<file path="config.mk">
export PLATFORM = asap7
export DESIGN_NAME = lcd_frame_downscaler_flat
export DESIGN_NICKNAME = d
export VERILOG_FILES = /design/src/rtl/lcd_frame_downscaler_if.sv /design/src/rtl/lcd_frame_downscaler.sv /design/src/flat_wrapper.sv
export SDC_FILE = /design/constraint.sdc
export NUM_CORES = 1
export LEC_CHECK = 0
export BUFFER_PORTS_ARGS = -buffer_cell BUFx2_ASAP7_75t_R
export CAP_MARGIN = 20
export CORE_ASPECT_RATIO = 1.2
export CORE_UTILIZATION = 35
export CORNER = TC
export CTS_CLUSTER_DIAMETER = 20
export DETAILED_ROUTE_END_ITERATION = 10
export HOLD_SLACK_MARGIN = 3.0
export SYNTH_ARGS = -nofsm -noshare
export SYNTH_HDL_FRONTEND = slang
export SYNTH_SLANG_ARGS = --single-unit
</file>
<file path="constraint.sdc">
# times in ps, capacitances in fF
create_clock -name clk -period 340 [get_ports clk]
set_clock_uncertainty 5 [all_clocks]
set_input_delay 68 -clock clk [delete_from_list [all_inputs] [get_ports clk]]
set_output_delay 68 -clock clk [all_outputs]
set_load 5 [all_outputs]
</file>
<file path="src/rtl/lcd_frame_downscaler_if.sv">
// Video-in / FIFO-write-port bundle for the frame downscaler.
// The slave modport is the downscaler; the master side feeds video and watches the write port.
interface lcd_frame_downscaler_if #(
  parameter int DATA_W = 16
);
  logic              vs_in;
  logic              de_in;
  logic [DATA_W-1:0] pix_in;
  logic              wr_req;
  logic [DATA_W-1:0] wr_data;
  logic              wr_load;
  logic              frame_done;
  logic              frame_err;

  modport master (
    output vs_in, de_in, pix_in,
    input  wr_req, wr_data, wr_load, frame_done, frame_err
  );

  modport slave (
    input  vs_in, de_in, pix_in,
    output wr_req, wr_data, wr_load, frame_done, frame_err
  );
endinterface

</file>
<file path="src/rtl/lcd_frame_downscaler.sv">
// Nearest-neighbour frame downscaler feeding the SDRAM write-port FIFO.
// Decimates SRC_W x SRC_H to DST_W x DST_H with Bresenham accumulators,
// pulses wr_load at every frame start and flags short/long/aborted frames.
module lcd_frame_downscaler #(
  parameter int DATA_W   = 16,
  parameter int SRC_W    = 800,
  parameter int SRC_H    = 480,
  parameter int DST_W    = 480,
  parameter int DST_H    = 272,
  parameter int LOAD_CYC = 8
) (
  input logic clk,
  input logic rst,
  lcd_frame_downscaler_if.slave bus
);

  localparam int HACC_W = $clog2(SRC_W + DST_W);
  localparam int VACC_W = $clog2(SRC_H + DST_H);
  localparam int X_W    = $clog2(SRC_W + 1);
  localparam int LINE_W = $clog2(SRC_H + 1);
  localparam int OUT_W  = $clog2(DST_W * DST_H + 1);
  localparam int LCNT_W = $clog2(LOAD_CYC + 1);

  localparam logic [HACC_W-1:0] H_SRC  = HACC_W'(SRC_W);
  localparam logic [HACC_W-1:0] H_DST  = HACC_W'(DST_W);
  localparam logic [HACC_W-1:0] H_INIT = HACC_W'(SRC_W - DST_W);
  localparam logic [VACC_W-1:0] V_SRC  = VACC_W'(SRC_H);
  localparam logic [VACC_W-1:0] V_DST  = VACC_W'(DST_H);
  localparam logic [VACC_W-1:0] V_INIT = VACC_W'(SRC_H - DST_H);
  localparam logic [X_W-1:0]    X_MAX  = X_W'(SRC_W);
  localparam logic [LINE_W-1:0] LINE_LAST = LINE_W'(SRC_H - 1);
  localparam logic [OUT_W-1:0]  OUT_FULL  = OUT_W'(DST_W * DST_H);
  localparam logic [LCNT_W-1:0] LOAD_LAST = LCNT_W'(LOAD_CYC - 1);

  typedef enum logic [1:0] {S_IDLE, S_LOAD, S_ACTIVE} state_t;

  state_t state, state_d;

  logic              vs_s, vs_r, de_s, de_r;
  logic [DATA_W-1:0] pix_s;
  logic [HACC_W-1:0] hacc;
  logic [VACC_W-1:0] vacc;
  logic [X_W-1:0]    src_x;
  logic [LINE_W-1:0] line_cnt;
  logic [OUT_W-1:0]  out_cnt;
  logic [LCNT_W-1:0] load_cnt;
  logic              line_on, line_keep, frame_bad;
  logic              wr_req_q, wr_load_q, frame_done_q, frame_err_q;
  logic [DATA_W-1:0] wr_data_q;

  logic              vs_rise, de_rise, de_fall, in_active;
  logic              line_start, pix_valid, line_end, last_line;
  logic [HACC_W-1:0] h_cur, h_sum;
  logic [VACC_W-1:0] v_sum;
  logic [X_W-1:0]    x_cur;
  logic              x_ok, line_keep_now, keep, short_line, long_px;
  logic              done_d, err_set;

  // Input register stage; also provides the delayed copies for edge detection.
  always_ff @(posedge clk or posedge rst) begin
    if (rst) begin
      vs_s  <= 1'b0;
      vs_r  <= 1'b0;
      de_s  <= 1'b0;
      de_r  <= 1'b0;
      pix_s <= '0;
    end else begin
      vs_s  <= bus.vs_in;
      vs_r  <= vs_s;
      de_s  <= bus.de_in;
      de_r  <= de_s;
      pix_s <= bus.pix_in;
    end
  end

  // Edge decode plus horizontal/vertical keep decisions for the registered pixel.
  always_comb begin
    vs_rise       = vs_s & ~vs_r;
    de_rise       = de_s & ~de_r;
    de_fall       = de_r & ~de_s;
    in_active     = (state == S_ACTIVE);
    line_start    = in_active & de_rise;
    pix_valid     = in_active & de_s & (de_rise | line_on);
    line_end      = in_active & de_fall & line_on;
    last_line     = line_end & (line_cnt == LINE_LAST);
    h_cur         = line_start ? H_INIT : hacc;
    h_sum         = h_cur + H_DST;
    x_cur         = line_start ? '0 : src_x;
    x_ok          = (x_cur < X_MAX);
    v_sum         = vacc + V_DST;
    line_keep_now = line_start ? (v_sum >= V_SRC) : line_keep;
    keep          = pix_valid & x_ok & line_keep_now & (h_sum >= H_SRC) & ~vs_rise;
    short_line    = line_end & (src_x != X_MAX);
    long_px       = pix_valid & ~x_ok;
    done_d        = last_line & ~vs_rise & ~frame_bad & ~short_line & (out_cnt == OUT_FULL);
    err_set       = (vs_rise & (state != S_IDLE)) | short_line | long_px |
                    (last_line & ~vs_rise & (out_cnt != OUT_FULL));
  end

  // Next-state logic: a new vs edge always wins and (re)starts the load window.
  always_comb begin
    state_d = state;
    case (state)
      S_IDLE:   if (vs_rise) state_d = S_LOAD;
      S_LOAD:   if (!vs_rise && load_cnt == LOAD_LAST) state_d = S_ACTIVE;
      S_ACTIVE: begin
        if (vs_rise)        state_d = S_LOAD;
        else if (last_line) state_d = S_IDLE;
      end
      default:  state_d = S_IDLE;
    endcase
  end

  // State register.
  always_ff @(posedge clk or posedge rst) begin
    if (rst) state <= S_IDLE;
    else     state <= state_d;
  end

  // Accumulators and frame counters: cleared during LOAD, advanced per pixel/line in ACTIVE.
  always_ff @(posedge clk or posedge rst) begin
    if (rst) begin
      hacc      <= '0;
      vacc      <= '0;
      src_x     <= '0;
      line_cnt  <= '0;
      out_cnt   <= '0;
      load_cnt  <= '0;
      line_on   <= 1'b0;
      line_keep <= 1'b0;
      frame_bad <= 1'b0;
    end else begin
      load_cnt <= (state == S_LOAD && !vs_rise) ? load_cnt + 1'b1 : '0;
      if (state == S_LOAD) begin
        hacc      <= H_INIT;
        vacc      <= V_INIT;
        src_x     <= '0;
        line_cnt  <= '0;
        out_cnt   <= '0;
        line_on   <= 1'b0;
        line_keep <= 1'b0;
        frame_bad <= 1'b0;
      end else begin
        if (err_set) frame_bad <= 1'b1;
        if (line_start) begin
          vacc      <= (v_sum >= V_SRC) ? v_sum - V_SRC : v_sum;
          line_keep <= (v_sum >= V_SRC);
          line_on   <= 1'b1;
        end
        if (pix_valid && x_ok) begin
          hacc  <= (h_sum >= H_SRC) ? h_sum - H_SRC : h_sum;
          src_x <= x_cur + 1'b1;
        end
        if (keep) out_cnt <= out_cnt + 1'b1;
        if (line_end) begin
          line_on  <= 1'b0;
          line_cnt <= line_cnt + 1'b1;
        end
      end
    end
  end

  // Output register stage; every output comes straight from a flop.
  always_ff @(posedge clk or posedge rst) begin
    if (rst) begin
      wr_req_q     <= 1'b0;
      wr_data_q    <= '0;
      wr_load_q    <= 1'b0;
      frame_done_q <= 1'b0;
      frame_err_q  <= 1'b0;
    end else begin
      wr_req_q     <= keep;
      if (keep) wr_data_q <= pix_s;
      wr_load_q    <= (state_d == S_LOAD);
      frame_done_q <= done_d;
      if (err_set) frame_err_q <= 1'b1;
    end
  end

  assign bus.wr_req     = wr_req_q;
  assign bus.wr_data    = wr_data_q;
  assign bus.wr_load    = wr_load_q;
  assign bus.frame_done = frame_done_q;
  assign bus.frame_err  = frame_err_q;

endmodule

</file>
<file path="src/flat_wrapper.sv">
// flat-port wrapper written by rule: the top's interface ports become plain ports
module lcd_frame_downscaler_flat 
#(
  parameter int DATA_W   = 16,
  parameter int SRC_W    = 800,
  parameter int SRC_H    = 480,
  parameter int DST_W    = 480,
  parameter int DST_H    = 272,
  parameter int LOAD_CYC = 8
)
  (clk, rst, bus_vs_in, bus_de_in, bus_pix_in, bus_wr_req, bus_wr_data, bus_wr_load, bus_frame_done, bus_frame_err);
  lcd_frame_downscaler_if #(.DATA_W(DATA_W)) bus_i ();
  input logic clk;
  input logic rst;
  input wire logic [$bits(bus_i.vs_in)-1:0] bus_vs_in;
  input wire logic [$bits(bus_i.de_in)-1:0] bus_de_in;
  input wire logic [$bits(bus_i.pix_in)-1:0] bus_pix_in;
  output wire logic [$bits(bus_i.wr_req)-1:0] bus_wr_req;
  output wire logic [$bits(bus_i.wr_data)-1:0] bus_wr_data;
  output wire logic [$bits(bus_i.wr_load)-1:0] bus_wr_load;
  output wire logic [$bits(bus_i.frame_done)-1:0] bus_frame_done;
  output wire logic [$bits(bus_i.frame_err)-1:0] bus_frame_err;
  assign bus_i.vs_in = bus_vs_in;
  assign bus_i.de_in = bus_de_in;
  assign bus_i.pix_in = bus_pix_in;
  assign bus_wr_req = bus_i.wr_req;
  assign bus_wr_data = bus_i.wr_data;
  assign bus_wr_load = bus_i.wr_load;
  assign bus_frame_done = bus_i.frame_done;
  assign bus_frame_err = bus_i.frame_err;
  lcd_frame_downscaler #(.DATA_W(DATA_W), .SRC_W(SRC_W), .SRC_H(SRC_H), .DST_W(DST_W), .DST_H(DST_H), .LOAD_CYC(LOAD_CYC)) u_core (.clk(clk), .rst(rst), .bus(bus_i));
endmodule
</file>
## Word level (Yosys, flattened, before mapping)

Index checks and enable logic that the tools add are counted.
Widths: inputs -> output; s select.

- Flip-flop bits (word level): 106
- Latch bits: 0
- Memory bits (writable): 0
- Bits in read-only memories: 0
- Output and inout bits: 20
- Logic and storage cells: 110
- Memories kept: 0

- Add/sub/neg operators: 8
- Multipliers: 0
- Div/mod/pow operators: 0
- Order comparisons: 3
- Equal/unequal tests: 8
- Shift operators: 0
- Muxes and demuxes: 27
- Bitwise operators: 32
- Reductions and logical operators: 12

Operators with widths:

| kind | number |
|---|---|
| $mux 10 | 6 |
| $mux 11 | 4 |
| $mux 17 | 2 |
| $and 1x1->1 | 21 |
| $mux 9 | 2 |
| $add 17x1->17 const B | 1 |
| $eq 17x17->1 const B | 1 |
| $ne 17x17->1 const B | 1 |
| $reduce_bool 2->1 | 6 |
| $add 11x9->11 const B | 1 |
| $ge 11x10->1 const B | 1 |
| $sub 11x10->11 const B | 1 |
| $add 10x1->10 const B | 1 |
| $add 10x9->10 const B | 1 |
| $ge 10x9->1 const B | 1 |
| $lt 10x10->1 const B | 1 |
| $ne 10x10->1 const B | 1 |
| $sub 10x9->10 const B | 1 |
| $add 9x1->9 const B | 1 |
| $eq 9x9->1 const B | 1 |
| $mux 2 | 4 |
| $mux 1 | 7 |
| $not 1->1 | 7 |
| $pmux 2 s3 | 1 |
| 10 further kinds | 16 |

## Logic depth before layout (Yosys ltp)

- Word-level depth: 11
- Depth in mapped cells: 10
- Mapped depth without buffers: 6

## Worst setup path before layout

No wires, ideal clock.

- Path kind: flip-flop to flip-flop
- From: register u_core.bus.wr_load (netlist name)
- To: register u_core.wr_data_q[5] (netlist: u_core.bus.wr_data[5])
- Library setup time: 25.6 ps
- Arrival: 309.7 ps
- Required time: 309.4 ps
- Setup slack: -0.3 ps
- Cell stages (with the launch flop): 9
- Buffers on the path: 2
- Period minus slack after synthesis: 340.3 ps
- Path through: DFFASRHQNx1 -> INVx3 -> OR4x1 -> NOR2x1 -> AOI211x1 -> BUFx3 -> BUFx2 -> AND3x1 -> AOI21x1

RTL lines:

| what | line | RTL |
|---|---|---|
| end signal, assigned | lcd_frame_downscaler.sv:173 | `if (keep) wr_data_q <= pix_s;` |
| end, declared | lcd_frame_downscaler.sv:49 | `logic [DATA_W-1:0] wr_data_q;` |

## Worst setup path in the final report

- From: register u_core.vacc[5]
- To: register u_core.out_cnt[5]

- Cells in the longest elaborated chain, start to end: 7

RTL lines:

| what | line | RTL |
|---|---|---|
| start, declared | lcd_frame_downscaler.sv:42 | `logic [VACC_W-1:0] vacc;` |
| start signal, assigned | lcd_frame_downscaler.sv:146 | `vacc <= (v_sum >= V_SRC) ? v_sum - V_SRC : v_sum;` |
| $add 10x9->10 | lcd_frame_downscaler.sv:90 | `v_sum = vacc + V_DST;` |
| $ge 10x9->1 | lcd_frame_downscaler.sv:91 | `line_keep_now = line_start ? (v_sum >= V_SRC) : line_keep;` |
| $mux 1 | - |  |
| $and 1x1->1 (3 in series) | lcd_frame_downscaler.sv:92 | `keep = pix_valid & x_ok & line_keep_now & (h_sum >= H_SRC) & ~vs_rise;` |
| $reduce_bool 2->1 (no source line) | - |  |
| end signal, assigned | lcd_frame_downscaler.sv:154 | `if (keep) out_cnt <= out_cnt + 1'b1;` |
| end, declared | lcd_frame_downscaler.sv:45 | `logic [OUT_W-1:0] out_cnt;` |

Every way passes these cells.
A chain may end at the register's enable or synchronous reset.

==> results.md <==
* First-pass GRT wire length at 2.188 mm
* CTS Buffer Depth at 2
* Clk sink count at 96
* Hold EP: u_core.pix_s[4]
* Synth cell count leaders: 96 x DFFASRHQNx1, 52 x INVx1, 37 x AND3x1
* Syn Area/Cell at 0.1548 sq um
* Cell area after synthesis at 70.92 sq um
* # IOs at 40
* Top delay family on crit path: simple AND/OR/NAND/NOR gates
* Setup violators final at 0
* Max-cap viol count at 0
* Crit Path Class: reg2reg
* Max Slew Vio Count at 0
* Row count at 57
* Die height at 17.59 um
* Final hold slack at 9.526 ps
* Die area at 263.8 sq um
* Worst EP required at 384 ps
* CTS tree: done
* Flop2flop setup slack at 6 ps
* WP buf/inv at 2
* Initial Util at 35.56%
* Post-route ant nets at 0
* Synth area leaders: DFFASRHQNx1 51%, AND3x1 4.6%, AO21x1 3.6%
* RSZ-0062 raised after global routing: true
* Cell area power density at 6585 nW/um^2
* Worst EP arrival at 377 ps
* Drt drc at 0
* # nets final at 655
* Via count at 4888
* Fillers at 968
* Worst-Skew Late Latency at 65 ps
* R2r endpoint: u_core.out_cnt[5]
* Startpoint Class: register
* Flops & latches, synth at 96
* Initial DRC count at 96
* Via density at 6.491
* Worst-path cell chain: OR4x1, NAND2x1, XNOR2x2, AOI211x1, BUFx3, BUFx10, AND5x1, AO21x1
* Core Util, Final at 43.05%
* Top FF cell, synth: DFFASRHQNx1
* Core footprint at 199.5 sq um
* R2r startpoint: u_core.vacc[5]
* Number of H-tree levels at 3
* Max VDD drop at 1.827 mV
* Crit end category: register
* Synth Instances at 458
* Design Power at 565.4 uW
* All-Layer GR Usage at 6.351%
* Clock-pin slew on the worst setup and hold paths at 29 ps
* Final wirelength at 1.355 mm
* CTS buffer count at 9
* Drt pass-1 iters at 3
* Die Width at 14.99 um
* Final non-filler cell total at 753
* Hold crit path type: in2reg
* Synth area leader: DFFASRHQNx1
* Outcome: completed
* Vias in the first global route at 4626
* WHS Path Cells at 2
* Diode count at 0
* Gp weighted congestion at 0.5420
* HPWL after DPL at 942.8 um
* Asr flop ratio synth at 100.0%
* Synth top area share at 51.32%
* Sequential cell area at 36.39 sq um
* Area of the multi-input gates at 30.15 sq um
* Slowest CP cell: DFFASRHQNx1
* Worst slew margin relative to its limit at 52.32%
* Max Fclk at 2996 MHz
* Min Tclk post-route at 333.8 ps
* Reg2reg path depth at 8
* Fraction of layout cells with a size suffix above 1 at 29.11%
* Post-synthesis sequential area ratio at 51.32%
* P_leak at 0.06553 uW
* Congestion Overflow GR at 0
* Placed Cells at 716
* Port bufs at 39
* Worst Max-Slew Pin Slew at 152.6 ps
* Root Buffer Master: BUFx4
* Synth warn at 1
* Hold path startpoint: bus_pix_in[4]
* Crit path max fanout at 8
* Top-count cell post-synth: DFFASRHQNx1
* Final hold viol count at 0
* Worst stage delay on the critical path at 71 ps
* Yosys cell types at 39
* Period Utilization, post-route at 98.17%
* Synth-to-Final Area Change at 21.07%
* Routed length per instance at 1.799 um
* Largest net degree at the start of global routing at 47
## layer usage
layer	vias to the layer above	GRT usage, %	wire [um]
M7	-	0	0
M2	2791	14.11	526
M1	1858	-	-
M5	0	1.884	23
M3	222	13.20	698
M6	0	0	0
M4	17	1.843	106
## final cells by class
cell class                 count  share of cell area (%)
clock buffer                  13                   1.681
sequential                    96                   42.38
timing repair buffer          95                   9.102
inverter                      53                   2.768
tie                           96                   4.890
clock inverter                 2                  0.1868
multi-input combinational    284                   35.12
tap                          114                   3.872
## registers in the layout, indices dropped and copies added (netlist names), 4 cells and up
register / flops
u_core.src_x: 10
u_core.load_cnt: 4
u_core.line_cnt: 9
u_core.pix_s: 16
u_core.bus.wr_data: 16
u_core.out_cnt: 17
u_core.vacc: 6
u_core.hacc: 6
## cells in the final DEF (no fill, tap or decap), drive strengths merged, types with 3 or more instances in the layout
cell and n:
AND2 16, AND3 37, AND4 10, AND5 4
AO21 29, AO32 4, AOI21 21, AOI211 5
BUF 108, DFFASRHQN 96, INV 55, NAND2 17
NOR2 17, NOR3 3, OA21 15, OA211 13
OAI21 19, OR2 6, OR3 21, OR4 20
OR5 4, TIEHI 96, XNOR2 6, XOR2 5
## stage by stage
step | TNS [ps] | instance area [sq um] | setup WS (ps)
after floorplan | 0 | 75.07 | 2.537
after global placement | 0 | 82.42 | 10.66
after detailed placement | 0 | 82.42 | 3.499
after CTS | 0 | 85.42 | 2.781
after global routing | -2.128 | 85.86 | -2.128
final | 0 | 85.86 | 6.226
## cell families after synthesis
kind of cell             synth area share [%]
XOR/XNOR                                2.508
flip-flops                              51.32
other                                 0.06168
buffers and inverters                   6.209
adder cells (fa/ha/maj)                0.1850
AO/OA/AOI/OAI                           19.12
AND/OR/NAND/NOR                         20.60
## worst max-delay path by stage
| stage | start | end | cells past startpoint |
|---|---|---|---|
| 5_1_grt | u_core.vacc[5] | u_core.out_cnt[5] | 8 |
| 4_1_cts | u_core.vacc[5] | u_core.out_cnt[5] | 7 |
| 3_3_place_gp | u_core.vacc[4] | u_core.out_cnt[5] | 7 |
| 6_report | u_core.vacc[5] | u_core.out_cnt[5] | 8 |
| 2_1_floorplan | u_core.out_cnt[0] | u_core.out_cnt[14] | 7 |
| 3_5_place_dp | u_core.vacc[4] | u_core.out_cnt[5] | 7 |
## repair_timing
action	CTS	global route
endpoints found under the hold margin	18	0
pin swaps	0	1
cloned	0	2
setup buffers	1	1
gates resized for setup	0	4
setup endpoints to repair	1	26
hold buffers	18	0
## where the power goes
part / internal, uW / switching, uW
Sequential: 230 / 11.5
Clock: 78.3 / 107
Combinational: 54.6 / 83.7
Total: 363 / 203
(Power assumes the default switching activity.)
